Note: the PDK is modified. The flow below ran on IHP SG13G2 with a modified .lib file, in which the cells' delays, pin capacitances and power were randomly rescaled. The results are therefore not those of the original IHP SG13G2. The other PDK files (.lef, .gds, wire RC) are unchanged.

<file path="config.mk">
export PLATFORM = ihp-sg13g2
export DESIGN_NAME = affine_loop_nest_ctrl
export DESIGN_NICKNAME = d
export VERILOG_FILES = /design/src/rtl/affine_loop_nest_ctrl.sv
export SDC_FILE = /design/constraint.sdc
export NUM_CORES = 1
export LEC_CHECK = 0
export ABC_AREA = 1
export CAP_MARGIN = 20
export CORE_UTILIZATION = 52
export CTS_CLUSTER_DIAMETER = 100
export CTS_CLUSTER_SIZE = 8
export DETAILED_ROUTE_END_ITERATION = 8
export DONT_BUFFER_PORTS = 1
export GPL_TIMING_DRIVEN = 1
export LIB_FILES = /design/modified/sg13g2_stdcell_typ_1p20V_25C.lib
export PLACE_DENSITY_LB_ADDON = 0.3
export SLEW_MARGIN = 20
export SYNTH_ARGS = -nofsm -noshare
export SYNTH_HDL_FRONTEND = slang
export SYNTH_SLANG_ARGS = --single-unit
</file>
<file path="constraint.sdc">
create_clock -name clk -period 3 [get_ports clk]
set_input_delay 0.9 -clock clk [delete_from_list [all_inputs] [get_ports clk]]
set_output_delay 0.9 -clock clk [all_outputs]
set_load 0.02 [all_outputs]
</file>
<file path="src/rtl/affine_loop_nest_ctrl.sv">
// affine_loop_nest_ctrl: sequences one unified-buffer port through a rectangular loop nest
// at a fixed initiation interval after a programmable start offset.
module affine_loop_nest_ctrl #(
    parameter int NUM_DIMS = 4,
    parameter int WIDTH    = 16
) (
    input  logic             clk,
    input  logic             rst_n,
    input  logic             flush,
    input  logic             en,
    input  logic [WIDTH-1:0] cfg_extent [NUM_DIMS-1:0],
    input  logic [WIDTH-1:0] cfg_delay,
    input  logic [WIDTH-1:0] cfg_ii,
    output logic [WIDTH-1:0] ctrl_vars  [NUM_DIMS-1:0],
    output logic             valid,
    output logic             last,
    output logic             busy,
    output logic             done
);
    typedef enum logic [1:0] {S_IDLE, S_WAIT, S_RUN, S_DONE} state_t;

    state_t           r_state, w_next;
    logic [WIDTH-1:0] r_ext     [NUM_DIMS-1:0];
    logic [WIDTH-1:0] r_vars    [NUM_DIMS-1:0];
    logic [WIDTH-1:0] w_vars_nx [NUM_DIMS-1:0];
    logic [WIDTH-1:0] r_ii, r_dcnt, r_icnt;
    logic             r_busy, r_done;
    logic             w_nz, w_carry, w_at_end, w_live;

    assign ctrl_vars = r_vars;
    assign busy      = r_busy;
    assign done      = r_done;

    always_comb begin
        w_vars_nx = r_vars;
        w_nz      = 1'b1;
        w_carry   = 1'b1;
        for (int d = NUM_DIMS - 1; d >= 0; d--) begin
            w_nz         = w_nz & (r_ext[d] != '0);
            w_vars_nx[d] = w_carry ? ((r_vars[d] == r_ext[d] - WIDTH'(1)) ? '0 : r_vars[d] + WIDTH'(1)) : r_vars[d];
            w_carry      = w_carry & (r_vars[d] == r_ext[d] - WIDTH'(1));
        end
        w_at_end = w_carry;
        // The first iteration issues straight out of WAIT so that valid lands delay+1 cycles after flush.
        w_live   = (r_state == S_RUN) || (r_state == S_WAIT && r_dcnt == '0 && w_nz);
        valid    = en & w_live & (r_icnt == '0);
        last     = valid & w_at_end;
        w_next   = r_state;
        if (en && r_state == S_WAIT && r_dcnt == '0)
            w_next = (!w_nz || last) ? S_DONE : S_RUN;
        if (r_state == S_RUN && last)
            w_next = S_DONE;
    end

    always_ff @(posedge clk) begin
        if (!rst_n) begin
            r_state <= S_IDLE;
            r_ext   <= '{default: '0};
            r_vars  <= '{default: '0};
            r_ii    <= '0;
            r_dcnt  <= '0;
            r_icnt  <= '0;
            r_busy  <= 1'b0;
            r_done  <= 1'b0;
        end else if (flush) begin
            r_state <= S_WAIT;
            r_ext   <= cfg_extent;
            r_vars  <= '{default: '0};
            r_ii    <= (cfg_ii == '0) ? WIDTH'(1) : cfg_ii;
            r_dcnt  <= cfg_delay;
            r_icnt  <= '0;
            r_busy  <= 1'b1;
            r_done  <= 1'b0;
        end else begin
            r_state <= w_next;
            r_busy  <= (w_next == S_WAIT) || (w_next == S_RUN);
            r_done  <= (w_next == S_DONE);
            if (en && r_state == S_WAIT && r_dcnt != '0)
                r_dcnt <= r_dcnt - WIDTH'(1);
            if (valid) begin
                if (!last)
                    r_vars <= w_vars_nx;
                r_icnt <= r_ii - WIDTH'(1);
            end else if (en && w_live) begin
                r_icnt <= r_icnt - WIDTH'(1);
            end
        end
    end
endmodule

</file>
<file path="ihp-sg13g2_excerpts/config.mk">
# From ihp-sg13g2/config.mk (excerpt)
# A value set with ?= is a default, which the design's own settings replace.
export DONT_USE_CELLS += \
sg13g2_lgcp_1 \
sg13g2_sighold \
sg13g2_slgcp_1 \
sg13g2_dfrbp_2
export MIN_ROUTING_LAYER    ?= Metal2
export MAX_ROUTING_LAYER    ?= Metal5
</file>
<file path="ihp-sg13g2_excerpts/tech.lef">
# From ihp-sg13g2/lef/sg13g2_tech.lef (excerpt)
LAYER Metal1
  TYPE ROUTING ;
  DIRECTION HORIZONTAL ;
  PITCH 0.42 ;
  WIDTH 0.16 ;
END Metal1
LAYER Metal2
  TYPE ROUTING ;
  DIRECTION VERTICAL ;
  PITCH 0.48 ;
  WIDTH 0.20 ;
END Metal2
LAYER Metal3
  TYPE ROUTING ;
  DIRECTION HORIZONTAL ;
  PITCH 0.42 ;
  WIDTH 0.20 ;
END Metal3
LAYER Metal4
  TYPE ROUTING ;
  DIRECTION VERTICAL ;
  PITCH 0.48 ;
  WIDTH 0.20 ;
END Metal4
LAYER Metal5
  TYPE ROUTING ;
  DIRECTION HORIZONTAL ;
  PITCH 0.42 ;
  WIDTH 0.20 ;
END Metal5
# From ihp-sg13g2/lef/sg13g2_stdcell.lef (excerpt)
SITE CoreSite
  CLASS CORE ;
  SIZE 0.48 BY 3.78 ;
END CoreSite
</file>
<file path="ihp-sg13g2_excerpts/setRC.tcl">
# From ihp-sg13g2/setRC.tcl (excerpt)
# kohm/um and pF/um, for estimates until the routed wires are extracted.
set_layer_rc -layer Metal2 -resistance 2.53519E-03 -capacitance 1.69121E-04
set_layer_rc -layer Metal3 -resistance 1.54329E-03 -capacitance 1.82832E-04
set_layer_rc -layer Metal4 -resistance 6.31424E-04 -capacitance 1.66454E-04
set_layer_rc -layer Metal5 -resistance 6.84051E-04 -capacitance 8.57431E-05
set_wire_rc -signal -resistance 2.07259E-03 -capacitance 1.73072E-04
set_wire_rc -clock -resistance 2.48603E-03 -capacitance 1.44812E-04
</file>
<file path="ihp-sg13g2_excerpts/modified/cells.lib">
/* modified .lib: these are not the original PDK's values */
/* Excerpt of the modified library that the flow read. It holds, for a selection of cell families,
   the type with the most instances after synthesis (run 1). Some cells of the worst setup path
   after layout (run 1) are included. Some of that path's arcs have their delay table, with only the
   index points near the path's slews and loads. Where several tables fit an arc's edges, the
   slowest sets its delay; tables that set no delay on this path are left out. Further tables are
   examples, with their first few index points only. Everything else is left out. */
/* /design/modified/sg13g2_stdcell_typ_1p20V_25C.lib (modified) */
library (sg13g2_stdcell_typ_1p20V_25C) {
  delay_model : table_lookup;
  capacitive_load_unit (1,pf);
  leakage_power_unit : "1pW";
  time_unit : "1ns";
  voltage_unit : "1V";
  input_threshold_pct_fall : 50;
  input_threshold_pct_rise : 50;
  nom_voltage : 1.2;
  output_threshold_pct_fall : 50;
  output_threshold_pct_rise : 50;
  slew_lower_threshold_pct_fall : 20;
  slew_lower_threshold_pct_rise : 20;
  slew_upper_threshold_pct_fall : 80;
  slew_upper_threshold_pct_rise : 80;
  power_lut_template (POWER_7x7ds1) {
    variable_1 : input_transition_time;
    variable_2 : total_output_net_capacitance;
  }
  lu_table_template (TIMING_DELAY_7x7ds1) {
    variable_1 : input_net_transition;
    variable_2 : total_output_net_capacitance;
  }
  power_lut_template (passive_POWER_7x1ds1) {
    variable_1 : input_transition_time;
  }
  cell (sg13g2_a21o_1) {
    area : 12.7008;
    cell_leakage_power : 234.278;
    pin (X) {
      direction : "output";
      function : "((A1*A2)+B1)";
      timing () {
        related_pin : "A1";
        timing_sense : positive_unate;
        timing_type : combinational;
        cell_rise (TIMING_DELAY_7x7ds1) {
          index_1 ("0.0186, 0.0966, 0.174");
          index_2 ("0.001, 0.0234, 0.039");
          values ( \
            "0.051692, 0.0969344, 0.125103", \
            "0.0746515, 0.119974, 0.148129", \
            "0.0909229, 0.136964, 0.16514" \
          );
        }
      }
    }
    pin (A1) {
      direction : "input";
      capacitance : 0.00298934;
    }
    pin (A2) {
      direction : "input";
      capacitance : 0.00308807;
    }
    pin (B1) {
      direction : "input";
      capacitance : 0.00289479;
    }
  }
  cell (sg13g2_and2_1) {
    area : 9.072;
    cell_leakage_power : 141.738;
    pin (X) {
      direction : "output";
      function : "(A*B)";
      timing () {
        related_pin : "A";
        timing_sense : positive_unate;
        timing_type : combinational;
        cell_rise (TIMING_DELAY_7x7ds1) {
          index_1 ("0.0186, 0.0966");
          index_2 ("0.001, 0.0234, 0.039");
          values ( \
            "0.0377896, 0.0769967, 0.101907", \
            "0.0561377, 0.0958996, 0.120767" \
          );
        }
      }
    }
    pin (A) {
      direction : "input";
      capacitance : 0.0029748;
    }
    pin (B) {
      direction : "input";
      capacitance : 0.00296726;
    }
  }
  cell (sg13g2_buf_1) {
    area : 7.2576;
    cell_leakage_power : 90.4599;
    pin (X) {
      direction : "output";
      function : "A";
      timing () {
        related_pin : "A";
        timing_sense : positive_unate;
        timing_type : combinational;
        cell_rise (TIMING_DELAY_7x7ds1) {
          index_1 ("0.0186, 0.0966");
          index_2 ("0.001, 0.0234");
          values ( \
            "0.0372757, 0.0864863", \
            "0.0622307, 0.111921" \
          );
        }
      }
    }
    pin (A) {
      direction : "input";
      capacitance : 0.00174281;
    }
  }
  cell (sg13g2_dfrbpq_1) {
    area : 48.9888;
    cell_leakage_power : 663.671;
    pin (Q) {
      direction : "output";
      function : "IQ";
      timing () {
        related_pin : "CLK";
        timing_sense : non_unate;
        timing_type : rising_edge;
        cell_fall (TIMING_DELAY_7x7ds1) {
          index_1 ("0.0186, 0.0966, 0.174");
          index_2 ("0.001, 0.0234");
          values ( \
            "0.115714, 0.156838", \
            "0.143921, 0.18514", \
            "0.162883, 0.20408" \
          );
        }
      }
    }
    pin (CLK) {
      direction : "input";
      capacitance : 0.00299125;
      internal_power () {
        rise_power (passive_POWER_7x1ds1) {
          index_1 ("0.0186, 0.0966, 0.174");
          values ( \
            "0.0138085, 0.0133256, 0.0133586" \
          );
        }
      }
    }
    pin (D) {
      direction : "input";
      capacitance : 0.00153319;
    }
    pin (RESET_B) {
      direction : "input";
      capacitance : 0.00549359;
    }
    ff (IQ,IQN) {
      clear : "RESET_B'";
      clocked_on : "CLK";
      next_state : "D";
    }
  }
  cell (sg13g2_inv_1) {
    area : 5.4432;
    cell_leakage_power : 48.5125;
    pin (Y) {
      direction : "output";
      function : "!(A)";
      timing () {
        related_pin : "A";
        timing_sense : negative_unate;
        timing_type : combinational;
        cell_rise (TIMING_DELAY_7x7ds1) {
          index_1 ("0.0186, 0.0966");
          index_2 ("0.001, 0.0234");
          values ( \
            "0.0106936, 0.0441464", \
            "0.0207134, 0.0662371" \
          );
        }
      }
      internal_power () {
        related_pin : "A";
        rise_power (POWER_7x7ds1) {
          index_1 ("0.0186, 0.0966, 0.174");
          index_2 ("0.001, 0.0234, 0.039");
          values ( \
            "0.00245976, 0.0031631, 0.00315343", \
            "0.00245903, 0.00277158, 0.00289577", \
            "0.00275627, 0.00268134, 0.00275637" \
          );
        }
      }
    }
    pin (A) {
      direction : "input";
      capacitance : 0.00226529;
    }
  }
  cell (sg13g2_mux2_1) {
    area : 18.144;
    cell_leakage_power : 179.827;
    pin (X) {
      direction : "output";
      function : "(!S*A0)+(S*A1)";
      timing () {
        related_pin : "S";
        timing_sense : negative_unate;
        timing_type : combinational;
        when : "(A0 * !A1)";
        cell_fall (TIMING_DELAY_7x7ds1) {
          index_1 ("0.0186, 0.0966");
          index_2 ("0.001, 0.0234");
          values ( \
            "0.126132, 0.186262", \
            "0.156513, 0.216577" \
          );
        }
      }
    }
    pin (A0) {
      direction : "input";
      capacitance : 0.00228005;
    }
    pin (A1) {
      direction : "input";
      capacitance : 0.00236538;
    }
    pin (S) {
      direction : "input";
      capacitance : 0.00414125;
    }
  }
  cell (sg13g2_nand2_1) {
    area : 7.2576;
    cell_leakage_power : 118.619;
    pin (Y) {
      direction : "output";
      function : "!(A*B)";
    }
    pin (A) {
      direction : "input";
      capacitance : 0.00242418;
    }
    pin (B) {
      direction : "input";
      capacitance : 0.00250162;
    }
  }
  cell (sg13g2_nand3_1) {
    area : 9.072;
    pin (Y) {
      direction : "output";
      function : "!(A*B*C)";
      timing () {
        related_pin : "B";
        timing_sense : negative_unate;
        timing_type : combinational;
        cell_fall (TIMING_DELAY_7x7ds1) {
          index_1 ("0.0186, 0.0966");
          index_2 ("0.001, 0.0234, 0.039");
          values ( \
            "0.0341215, 0.120732, 0.180252", \
            "0.0507526, 0.142762, 0.202582" \
          );
        }
      }
    }
    pin (A) {
      direction : "input";
      capacitance : 0.00241901;
    }
    pin (B) {
      direction : "input";
      capacitance : 0.00252797;
    }
    pin (C) {
      direction : "input";
      capacitance : 0.0025025;
    }
  }
  cell (sg13g2_nor2_1) {
    area : 7.2576;
    cell_leakage_power : 64.6803;
    pin (Y) {
      direction : "output";
      function : "!(A+B)";
      timing () {
        related_pin : "A";
        timing_sense : negative_unate;
        timing_type : combinational;
        cell_rise (TIMING_DELAY_7x7ds1) {
          index_1 ("0.0186, 0.0966, 0.174");
          index_2 ("0.001, 0.0234, 0.039");
          values ( \
            "0.0339778, 0.140063, 0.212784", \
            "0.0531446, 0.165272, 0.238238", \
            "0.0635591, 0.187269, 0.261165" \
          );
        }
      }
    }
    pin (A) {
      direction : "input";
      capacitance : 0.00316231;
    }
    pin (B) {
      direction : "input";
      capacitance : 0.00303582;
    }
  }
  cell (sg13g2_o21ai_1) {
    area : 9.072;
    cell_leakage_power : 184.894;
    pin (Y) {
      direction : "output";
      function : "!((A1+A2)*B1)";
      timing () {
        related_pin : "B1";
        timing_sense : negative_unate;
        timing_type : combinational;
        when : "(!A1 * A2)";
        cell_rise (TIMING_DELAY_7x7ds1) {
          index_1 ("0.0186, 0.0966, 0.174");
          index_2 ("0.001, 0.0234");
          values ( \
            "0.0178237, 0.0706268", \
            "0.0339946, 0.100134", \
            "0.0425084, 0.124746" \
          );
        }
      }
    }
    pin (A1) {
      direction : "input";
      capacitance : 0.00269724;
    }
    pin (A2) {
      direction : "input";
      capacitance : 0.00267248;
    }
    pin (B1) {
      direction : "input";
      capacitance : 0.0025677;
    }
  }
  cell (sg13g2_or2_1) {
    area : 9.072;
    cell_leakage_power : 157.406;
    pin (X) {
      direction : "output";
      function : "(A+B)";
    }
    pin (A) {
      direction : "input";
      capacitance : 0.00227125;
    }
    pin (B) {
      direction : "input";
      capacitance : 0.00211335;
    }
  }
  cell (sg13g2_or4_1) {
    area : 14.5152;
    pin (X) {
      direction : "output";
      function : "(A+B+C+D)";
      timing () {
        related_pin : "D";
        timing_sense : positive_unate;
        timing_type : combinational;
        cell_fall (TIMING_DELAY_7x7ds1) {
          index_1 ("0.0966, 0.174, 0.3294");
          index_2 ("0.001, 0.0234");
          values ( \
            "0.083288, 0.126826", \
            "0.095274, 0.139012", \
            "0.114383, 0.158907" \
          );
        }
      }
    }
    pin (A) {
      direction : "input";
      capacitance : 0.00238082;
    }
    pin (B) {
      direction : "input";
      capacitance : 0.00229738;
    }
    pin (C) {
      direction : "input";
      capacitance : 0.00226724;
    }
    pin (D) {
      direction : "input";
      capacitance : 0.00219171;
    }
  }
  cell (sg13g2_tiehi) {
    area : 7.2576;
    cell_leakage_power : 44.7109;
    pin (L_HI) {
      direction : "output";
      function : "1";
    }
  }
  cell (sg13g2_xnor2_1) {
    area : 14.5152;
    cell_leakage_power : 237.616;
    pin (Y) {
      direction : "output";
      function : "!(A^B)";
      timing () {
        related_pin : "A";
        timing_sense : non_unate;
        timing_type : combinational;
        cell_rise (TIMING_DELAY_7x7ds1) {
          index_1 ("0.0186, 0.0966");
          index_2 ("0.001, 0.0234");
          values ( \
            "0.0337256, 0.115577", \
            "0.0508014, 0.135521" \
          );
        }
      }
      internal_power () {
        related_pin : "B";
        rise_power (POWER_7x7ds1) {
          index_1 ("0.0186, 0.0966, 0.174");
          index_2 ("0.001, 0.0234, 0.039");
          values ( \
            "0.0113752, 0.0113279, 0.0110698", \
            "0.010893, 0.0111184, 0.0110636", \
            "0.010901, 0.0111384, 0.0110597" \
          );
        }
      }
    }
    pin (A) {
      direction : "input";
      capacitance : 0.00466609;
    }
    pin (B) {
      direction : "input";
      capacitance : 0.0042233;
    }
  }
}
</file>
Results with the modified .lib:
* The excerpt's cells in the synthesized netlist (run 1)
** Cells by type
- inv_1 :: number 399, total area 2171.8 um^2
- nand2_1 :: number 184, total area 1335.4 um^2
- dfrbpq_1 :: number 180, total area 8818.0 um^2
- o21ai_1 :: number 154, total area 1397.1 um^2
- nand3_1 :: number 133, total area 1206.6 um^2
- xnor2_1 :: number 115, total area 1669.2 um^2
- a21o_1 :: number 98, total area 1244.7 um^2
- buf_1 :: number 47, total area 341.1 um^2
- nor2_1 :: number 16, total area 116.1 um^2
- and2_1 :: number 6, total area 54.4 um^2
- or2_1 :: number 2, total area 18.1 um^2
- mux2_1 :: number 1, total area 18.1 um^2
- or4_1 :: number 1, total area 14.5 um^2
- tiehi :: number 1, total area 7.3 um^2
- other types (20) :: number 245, total area 2603.3 um^2
- all cells :: number 1582, total area 21015.8 um^2

* Worst setup path after layout (run 1), arc by arc
With extracted wires. A load is pins plus wire; the timer also models wire resistance, so a delay can differ from the table's value at that load.
** Launch
- Path kind :: register -> output
- Launch clock arrival :: 0.2383 ns
** Arcs
- dfrbpq_1 :: timing arc CLK->Q, edge in and out rise->fall, input wire delay 0.0000 ns, slew at the input 0.0202 ns, fanout 3, load 0.0118 pF, arc delay 0.1361 ns, output arrival 0.3744 ns
- inv_1 :: timing arc A->Y, edge in and out fall->rise, input wire delay 0.0001 ns, slew at the input 0.0335 ns, fanout 2, load 0.0076 pF, arc delay 0.0230 ns, output arrival 0.3976 ns
- nand3_1 :: timing arc B->Y, edge in and out rise->fall, input wire delay 0.0000 ns, slew at the input 0.0208 ns, fanout 4, load 0.0209 pF, arc delay 0.1113 ns, output arrival 0.5089 ns
- inv_2 :: timing arc A->Y, edge in and out fall->rise, input wire delay 0.0004 ns, slew at the input 0.1210 ns, fanout 1, load 0.0059 pF, arc delay 0.0243 ns, output arrival 0.5336 ns
- nand2_2 :: timing arc A->Y, edge in and out rise->fall, input wire delay 0.0000 ns, slew at the input 0.0192 ns, fanout 2, load 0.0096 pF, arc delay 0.0299 ns, output arrival 0.5635 ns
- inv_1 :: timing arc A->Y, edge in and out fall->rise, input wire delay 0.0000 ns, slew at the input 0.0251 ns, fanout 1, load 0.0038 pF, arc delay 0.0159 ns, output arrival 0.5795 ns
- nand2_1 :: timing arc A->Y, edge in and out rise->fall, input wire delay 0.0000 ns, slew at the input 0.0127 ns, fanout 2, load 0.0083 pF, arc delay 0.0374 ns, output arrival 0.6169 ns
- inv_1 :: timing arc A->Y, edge in and out fall->rise, input wire delay 0.0000 ns, slew at the input 0.0370 ns, fanout 1, load 0.0061 pF, arc delay 0.0213 ns, output arrival 0.6382 ns
- nand2_2 :: timing arc A->Y, edge in and out rise->fall, input wire delay 0.0000 ns, slew at the input 0.0182 ns, fanout 2, load 0.0076 pF, arc delay 0.0270 ns, output arrival 0.6652 ns
- inv_1 :: timing arc A->Y, edge in and out fall->rise, input wire delay 0.0001 ns, slew at the input 0.0216 ns, fanout 1, load 0.0031 pF, arc delay 0.0143 ns, output arrival 0.6795 ns
- nand2_1 :: timing arc A->Y, edge in and out rise->fall, input wire delay 0.0000 ns, slew at the input 0.0109 ns, fanout 3, load 0.0171 pF, arc delay 0.0601 ns, output arrival 0.7396 ns
- inv_1 :: timing arc A->Y, edge in and out fall->rise, input wire delay 0.0003 ns, slew at the input 0.0670 ns, fanout 1, load 0.0033 pF, arc delay 0.0211 ns, output arrival 0.7610 ns
- [7 not listed]
- inv_1 :: timing arc A->Y, edge in and out fall->rise, input wire delay 0.0001 ns, slew at the input 0.0404 ns, fanout 1, load 0.0062 pF, arc delay 0.0220 ns, output arrival 1.0269 ns
- nand2_2 :: timing arc A->Y, edge in and out rise->fall, input wire delay 0.0001 ns, slew at the input 0.0187 ns, fanout 3, load 0.0156 pF, arc delay 0.0382 ns, output arrival 1.0652 ns
- inv_1 :: timing arc A->Y, edge in and out fall->rise, input wire delay 0.0000 ns, slew at the input 0.0358 ns, fanout 3, load 0.0126 pF, arc delay 0.0316 ns, output arrival 1.0968 ns
- nand2_1 :: timing arc A->Y, edge in and out rise->fall, input wire delay 0.0001 ns, slew at the input 0.0313 ns, fanout 1, load 0.0032 pF, arc delay 0.0278 ns, output arrival 1.1247 ns
- o21ai_1 :: timing arc B1->Y, edge in and out fall->rise, input wire delay 0.0000 ns, slew at the input 0.0243 ns, fanout 1, load 0.0053 pF, arc delay 0.0294 ns, output arrival 1.1542 ns
- mux2_1 :: timing arc S->X, edge in and out rise->fall, input wire delay 0.0000 ns, slew at the input 0.0592 ns, fanout 1, load 0.0042 pF, arc delay 0.1506 ns, output arrival 1.3048 ns
- inv_1 :: timing arc A->Y, edge in and out fall->rise, input wire delay 0.0000 ns, slew at the input 0.0350 ns, fanout 1, load 0.0041 pF, arc delay 0.0178 ns, output arrival 1.3227 ns
- nand4_1 :: timing arc A->Y, edge in and out rise->fall, input wire delay 0.0000 ns, slew at the input 0.0142 ns, fanout 2, load 0.0170 pF, arc delay 0.1174 ns, output arrival 1.4401 ns
- or4_1 :: timing arc D->X, edge in and out fall->fall, input wire delay 0.0004 ns, slew at the input 0.1364 ns, fanout 1, load 0.0028 pF, arc delay 0.0928 ns, output arrival 1.5334 ns
- inv_1 :: timing arc A->Y, edge in and out fall->rise, input wire delay 0.0000 ns, slew at the input 0.0209 ns, fanout 1, load 0.0030 pF, arc delay 0.0141 ns, output arrival 1.5475 ns
- nand2_1 :: timing arc A->Y, edge in and out rise->fall, input wire delay 0.0000 ns, slew at the input 0.0107 ns, fanout 2, load 0.0190 pF, arc delay 0.0649 ns, output arrival 1.6124 ns
- inv_1 :: timing arc A->Y, edge in and out fall->rise, input wire delay 0.0005 ns, slew at the input 0.0753 ns, fanout 1, load 0.0231 pF, arc delay 0.0594 ns, output arrival 1.6723 ns
** End of the path
- Arrival time :: 1.6726 ns
- Data required time :: 2.1000 ns
- Setup slack :: 0.4274 ns

Results with the modified .lib:
==> summary.md, run 1 <==
| Metric | Value |
|---|---|
| Status | `complete, but fails checks` |
| Failing checks | `fanout limit` |
| Reg2reg setup slack | `0.96 ns` |
| DRT antenna net count | `0` |
| Syn Area/Cell | `13.3 sq um` |
| 1st-pass router iterations | `4` |
| GRT Resource Usage Total | `0.0905` |
| Yosys top cell area share | `0.420` |
| DR WL/cell | `21.2 um` |
| Syn. warnings | `1` |
| Vias/cell | `5.31` |
| Skew-Pair Late Insertion Delay | `0.24 ns` |
| Critical path's largest stage delay | `0.15 ns` |
| Min Tclk post-route | `2.57 ns` |
| Hold path depth | `2` |
| Port bufs | `0` |
| Slew headroom | `0.888` |
| Metal3 usage | `0.147` |
| Vias in the first global route | `9640` |
| Hold WC Path Type | `flop to flop` |
| Core area | `39400 sq um` |
| RSZ-0062 raised after global routing | `false` |
| Post-synthesis cell type count | `34` |
| Max-cap violation count | `0` |
| Setup bufs post-CTS | `0` |
| Slew @ Worst Pin | `0.280 ns` |
| WL final | `38.3 mm` |
| Starting Density | `0.533` |
| CP arrival | `1.67 ns` |
| FMAX | `389 MHz` |
| Fin crit share | `0.858` |
| CP Launch Type | `flop` |
| Most common flop cell mapped by yosys | `dfrbpq_1` |
| Vias | `9589` |
| Die width | `236 um` |
| Hpwl dp | `30.7 mm` |
| WS Path Type | `flop to output port` |
| Pwr Density | `368 nW/um^2` |
| Maximum clock insertion buffer count | `3` |
| P&R area growth vs syn | `12.6%` |
| Largest cells by area after synthesis | `dfrbpq_1 42%, inv_1 10%, xnor2_1 7.9%` |
| Vert. Die Dim | `236 um` |
| RePlAce Congestion | `0.532` |
| H-Tree Depth | `5` |
| Post-route total power | `8710 uW` |
| N_taps | `0` |
| Max-fanout violation count | `1` |
| Post-CTS Hold Buffers | `0` |
| Post-synthesis cell area | `21000 sq um` |
| Full die area | `55700 sq um` |
| GRT overflow | `0` |
| Largest net degree at the start of global routing | `85` |
| Starting DRT DRC Count | `491` |
| HP Start | `r_dcnt[15]` |
| Clock Sinks | `180` |
| Ant diodes | `0` |
| CTS Buf Count | `49` |
| Net count of the finished layout | `1895` |
| CP endpoint kind | `output port` |
| Final Slew Violations | `0` |
| Final hold violation count | `0` |
| Worst Skew | `0.00612 ns` |
| DR DRC count | `0` |
| GR Layer Usage Metal2 | `0.222` |
| R2r worst-path depth | `29` |
| Synthesis-stage register bit count | `180` |
| Post-CTS resize count | `0` |
| Max VDD drop | `14600 uV` |
| Fillers | `2211` |
| GR peak layer | `Metal2` |
| Synth top cells by count | `399 x inv_1, 184 x nand2_1, 180 x dfrbpq_1` |
| CP Data Required Time | `2.10 ns` |
| Total negative slack | `0 ns` |
| Post-synthesis sequential area ratio | `0.420` |
| Final setup viols | `0` |
| Ratio of cells with drive above 1 in the final layout | `0.0593` |
| CP max-delay cell | `mux2_1` |
| Top cell type by total area after synthesis | `dfrbpq_1` |
| Grt Metal4 use | `0` |
| Crit Path Max Fanout | `4` |
| Root Driver | `buf_8` |
| # rows | `52` |
| Reg-to-reg critical path startpoint | `r_ext[1]` |
| First-pass GRT wire length | `60.1 mm` |
| Placed Cells | `1744` |
| Clock transition at path regs | `0.02 ns` |
| Crit Reg-Reg Endpoint | `r_icnt[15]` |
| CP most frequent cell | `inv_1` |
| Mapped Cells | `1582` |
| Hold Path Sink | `r_dcnt[15]` |
| Antenna violations before repair | `0` |
| Leak | `0.952 uW` |
| Top-count cell post-synth | `inv_1` |
| Top Ports | `168` |
| TritonCTS clock tree | `done` |
| Non-Filler Instances | `1805` |
==> state kept, by name, indices dropped and copies added (netlist names) <==
register,cells
r_ext,64
r_dcnt,16
r_state,2
r_icnt,16
ctrl_vars,64
busy,1
done,1
r_ii,16
==> worst max-delay path: cells and delay by family, from the launching register on <==
family / cells / cell delay, ns
AND/OR/NAND/NOR: 14 / 0.80
buffers and inverters: 14 / 0.31
multiplexers: 1 / 0.15
flip-flops: 1 / 0.14
AO/OA/AOI/OAI: 1 / 0.03
==> stage by stage <==
stage                      util  setup WS, ns  hold slack [ns]  area, sq um
after floorplan               -         0.640            0.194        22300
after global placement    0.557         0.644            0.202        22000
after detailed placement  0.557         0.635            0.210        22000
after CTS                 0.600         0.407            0.214        23700
after global routing      0.600         0.212            0.227        23700
final                     0.600         0.427            0.211        23700
==> metal layers <==
layer	up-vias	share of wire	routed length, um
Metal5	-	0	0
Metal4	0	0.024	930
Metal3	171	0.44	17000
Metal2	4098	0.53	20400
Metal1	5320	-	-
==> worst max-delay path by stage <==
stage / startpoint / end / slack [ns] / cells past startpoint
floorplan: en / last / 0.64 / 13
global placement: en / last / 0.64 / 11
detailed placement: en / last / 0.64 / 11
CTS: r_ext[49] / last / 0.41 / 30
global route: r_ext[49] / last / 0.21 / 30
finish: r_ext[49] / last / 0.43 / 30
==> power breakdown <==
part	switching, uW	internal (uW)	total (uW)
Combinational	233	233	466
Clock	731	3280	4020
Sequential	31.6	4190	4220
==> kinds of logic (layout without fill, tap and decap cells) <==
family	count (synthesis)	count (layout)	synth area share
xor+xnor	122	122	0.0843
simple gates	462	462	0.192
buf+inv	500	544	0.149
other cells	1	180	0.000345
flops	180	180	0.420
mux	1	1	0.000863
compound gates	316	316	0.154
==> final cells by class <==
type                       count  area (sq um)  share of cell area
sequential                   180          8820               0.373
clock buffer                  61          1680              0.0709
multi-input combinational    901          9060               0.383
tie                          180          1310              0.0552
inverter                     426          2380               0.101
timing repair buffer          57           414              0.0175
==> cell usage in the layout, fill, tap and decap left out, types with 33 or more instances in the layout <==
cell | Yosys | layout
nand4_1 | 39 | 39
a21oi_1 | 53 | 53
xnor2_1 | 115 | 115
tiehi | 1 | 180
inv_1 | 399 | 399
nand2b_1 | 33 | 33
buf_1 | 47 | 57
nand3_1 | 133 | 133
nand2_1 | 184 | 184
buf_8 | 5 | 33
a21o_1 | 98 | 98
o21ai_1 | 154 | 154
dfrbpq_1 | 180 | 180
Note: power is estimated with default switching activity, not from simulation.
==> inputs of run 2 (changes only) <==
--- a/config.mk
+++ b/config.mk
@@ -7,6 +7,8 @@
 export LEC_CHECK = 0
 export ABC_AREA = 1
 export CAP_MARGIN = 20
+export CELL_PAD_IN_SITES_DETAIL_PLACEMENT = 1
+export CELL_PAD_IN_SITES_GLOBAL_PLACEMENT = 1
 export CORE_UTILIZATION = 52
 export CTS_CLUSTER_DIAMETER = 100
 export CTS_CLUSTER_SIZE = 8
Results with the modified .lib:
==> summary.md, run 2 (synthesis gave the netlist of run 1 again) <==
| Metric | Value |
|---|---|
| CP max-delay cell | `mux2_1` |
| Sw Share | `0.117` |
| Antenna violations before repair | `0` |
| # rows | `52` |
| Slew @ Worst Pin | `0.296 ns` |
| Root Driver | `buf_8` |
| Fin crit share | `0.857` |
| Vias in the first global route | `10400` |
| Clock network power share | `0.462` |
| Max VDD drop | `14300 uV` |
| Net count of the finished layout | `1897` |
| Maximum clock insertion buffer count | `3` |
| Area occupied by registers | `8820 sq um` |
| Min Tclk post-route | `2.57 ns` |
| DR DRC count | `0` |
| Final hold violation count | `0` |
| WL final | `43.4 mm` |
| RePlAce Congestion | `0.537` |
| Setup bufs post-CTS | `0` |
| Vias | `9893` |
| Hpwl dp | `34.7 mm` |
| Skew-Pair Late Insertion Delay | `0.24 ns` |
| RSZ-0062 raised after global routing | `false` |
| Crit Path Max Fanout | `4` |
| Vias/cell | `5.47` |
| Hold WC Path Type | `flop to flop` |
| Final Slew Violations | `0` |
| Worst Skew | `0.00558 ns` |
| Total negative slack | `0 ns` |
| Ant diodes | `0` |
| CP Launch Type | `flop` |
| First-pass GRT wire length | `68.3 mm` |
| Final setup viols | `0` |
| Slew headroom | `0.882` |
| DP Worst Slack | `0.626 ns` |
| Clock transition at path regs | `0.02 ns` |
| CP Data Required Time | `2.10 ns` |
| Fillers | `2878` |
| GRT Resource Usage Total | `0.103` |
| Ratio of cells with drive above 1 in the final layout | `0.0592` |
| FMAX | `389 MHz` |
| CP endpoint kind | `output port` |
| Max-fanout violation count | `1` |
| Leak | `0.799 uW` |
| Seq pwr share | `0.483` |
| Vert. Die Dim | `236 um` |
| Multi-input gate area | `9060 sq um` |
| TritonCTS clock tree | `done` |
| DR WL/cell | `24.0 um` |
| Commonest non-fill, non-tap cells in the layout | `399 x inv_1, 184 x nand2_1, 180 x dfrbpq_1, 180 x tiehi, 154 x o21ai_1` |
| Full die area | `55700 sq um` |
| Starting Density | `0.533` |
| CTS Buf Count | `49` |
| Critical path's largest stage delay | `0.15 ns` |
| Pwr Density | `369 nW/um^2` |
| Max-cap violation count | `0` |
| Starting DRT DRC Count | `398` |
| Top Ports | `168` |
| Commonest non-fill, non-tap cell in the layout | `inv_1` |
| Post-CTS Hold Buffers | `0` |
| GRT overflow | `0` |
| Clock Sinks | `180` |
| WS Path Type | `flop to output port` |
| Psw | `1020 uW` |
| N_taps | `0` |
| P&R area growth vs syn | `12.7%` |
| Die width | `236 um` |
| Logic pwr share | `0.055` |
| Port bufs | `0` |
| CP most frequent cell | `inv_1` |
| Core area | `39400 sq um` |
| Status | `complete, but fails checks` |
| Largest net degree at the start of global routing | `85` |
| Post-CTS resize count | `0` |
| H-Tree Depth | `5` |
| 1st-pass router iterations | `4` |
| DRT antenna net count | `0` |
| Pint | `7710 uW` |
| Failing checks | `fanout limit` |
| Final worst slack | `0.429 ns` |
| CP arrival | `1.67 ns` |
[run 2: power by group through the flow]
stage,clock [uW],sequential [uW],combinational (uW)
3_5_place_dp,0,4250,470
6_report,4030,4220,480
2_1_floorplan,0,4240,414
4_1_cts,4070,4220,476
5_1_grt,4180,4230,538
3_3_place_gp,0,4250,450
[run 2: critical path, delay by kind of cell (launching register included)]
| family | cells | cell delay, ns |
|---|---|---|
| AOI/OAI and AO/OA | 1 | 0.03 |
| buffers and inverters | 14 | 0.33 |
| muxes | 1 | 0.15 |
| DFF | 1 | 0.14 |
| and+or+nand+nor | 14 | 0.78 |
[run 2: area by class of cell]
| class | instances | area share |
|---|---|---|
| timing repair buffer | 59 | 0.0181 |
| multi-input combinational | 901 | 0.383 |
| clock buffer | 61 | 0.0709 |
| sequential | 180 | 0.372 |
| inverter | 426 | 0.101 |
| tie | 180 | 0.0552 |
[run 2: worst paths after layout]
check	start	end	slack, ns	cells after the start
hold / removal	r_dcnt[15]	r_dcnt[15]	0.21	2
setup / recovery	r_ext[49]	last	0.43	30
setup reg to reg	r_ext[1]	r_icnt[10]	0.84	29
hold reg to reg	r_dcnt[15]	r_dcnt[15]	0.21	2
[run 2: per-layer routing]
metal	wire length [um]	up-vias	GRT usage
Metal5	0	-	0
Metal2	24100	4441	0.262
Metal1	-	5311	-
Metal3	18500	141	0.161
Metal4	809	0	0
[run 2: through the flow]
step / hold WS (ns) / area (sq um) / total power [uW] / util / std cells
6_report: 0.206 / 23700 / 8740 / 0.600 / 1807
5_1_grt: 0.216 / 23700 / 8940 / 0.600 / 1807
4_1_cts: 0.209 / 23700 / 8770 / 0.600 / 1807
3_5_place_dp: 0.203 / 22000 / 4720 / 0.558 / 1746
3_3_place_gp: 0.201 / 22000 / 4700 / 0.558 / 1746
2_1_floorplan: 0.194 / 22300 / 4650 / - / 1761
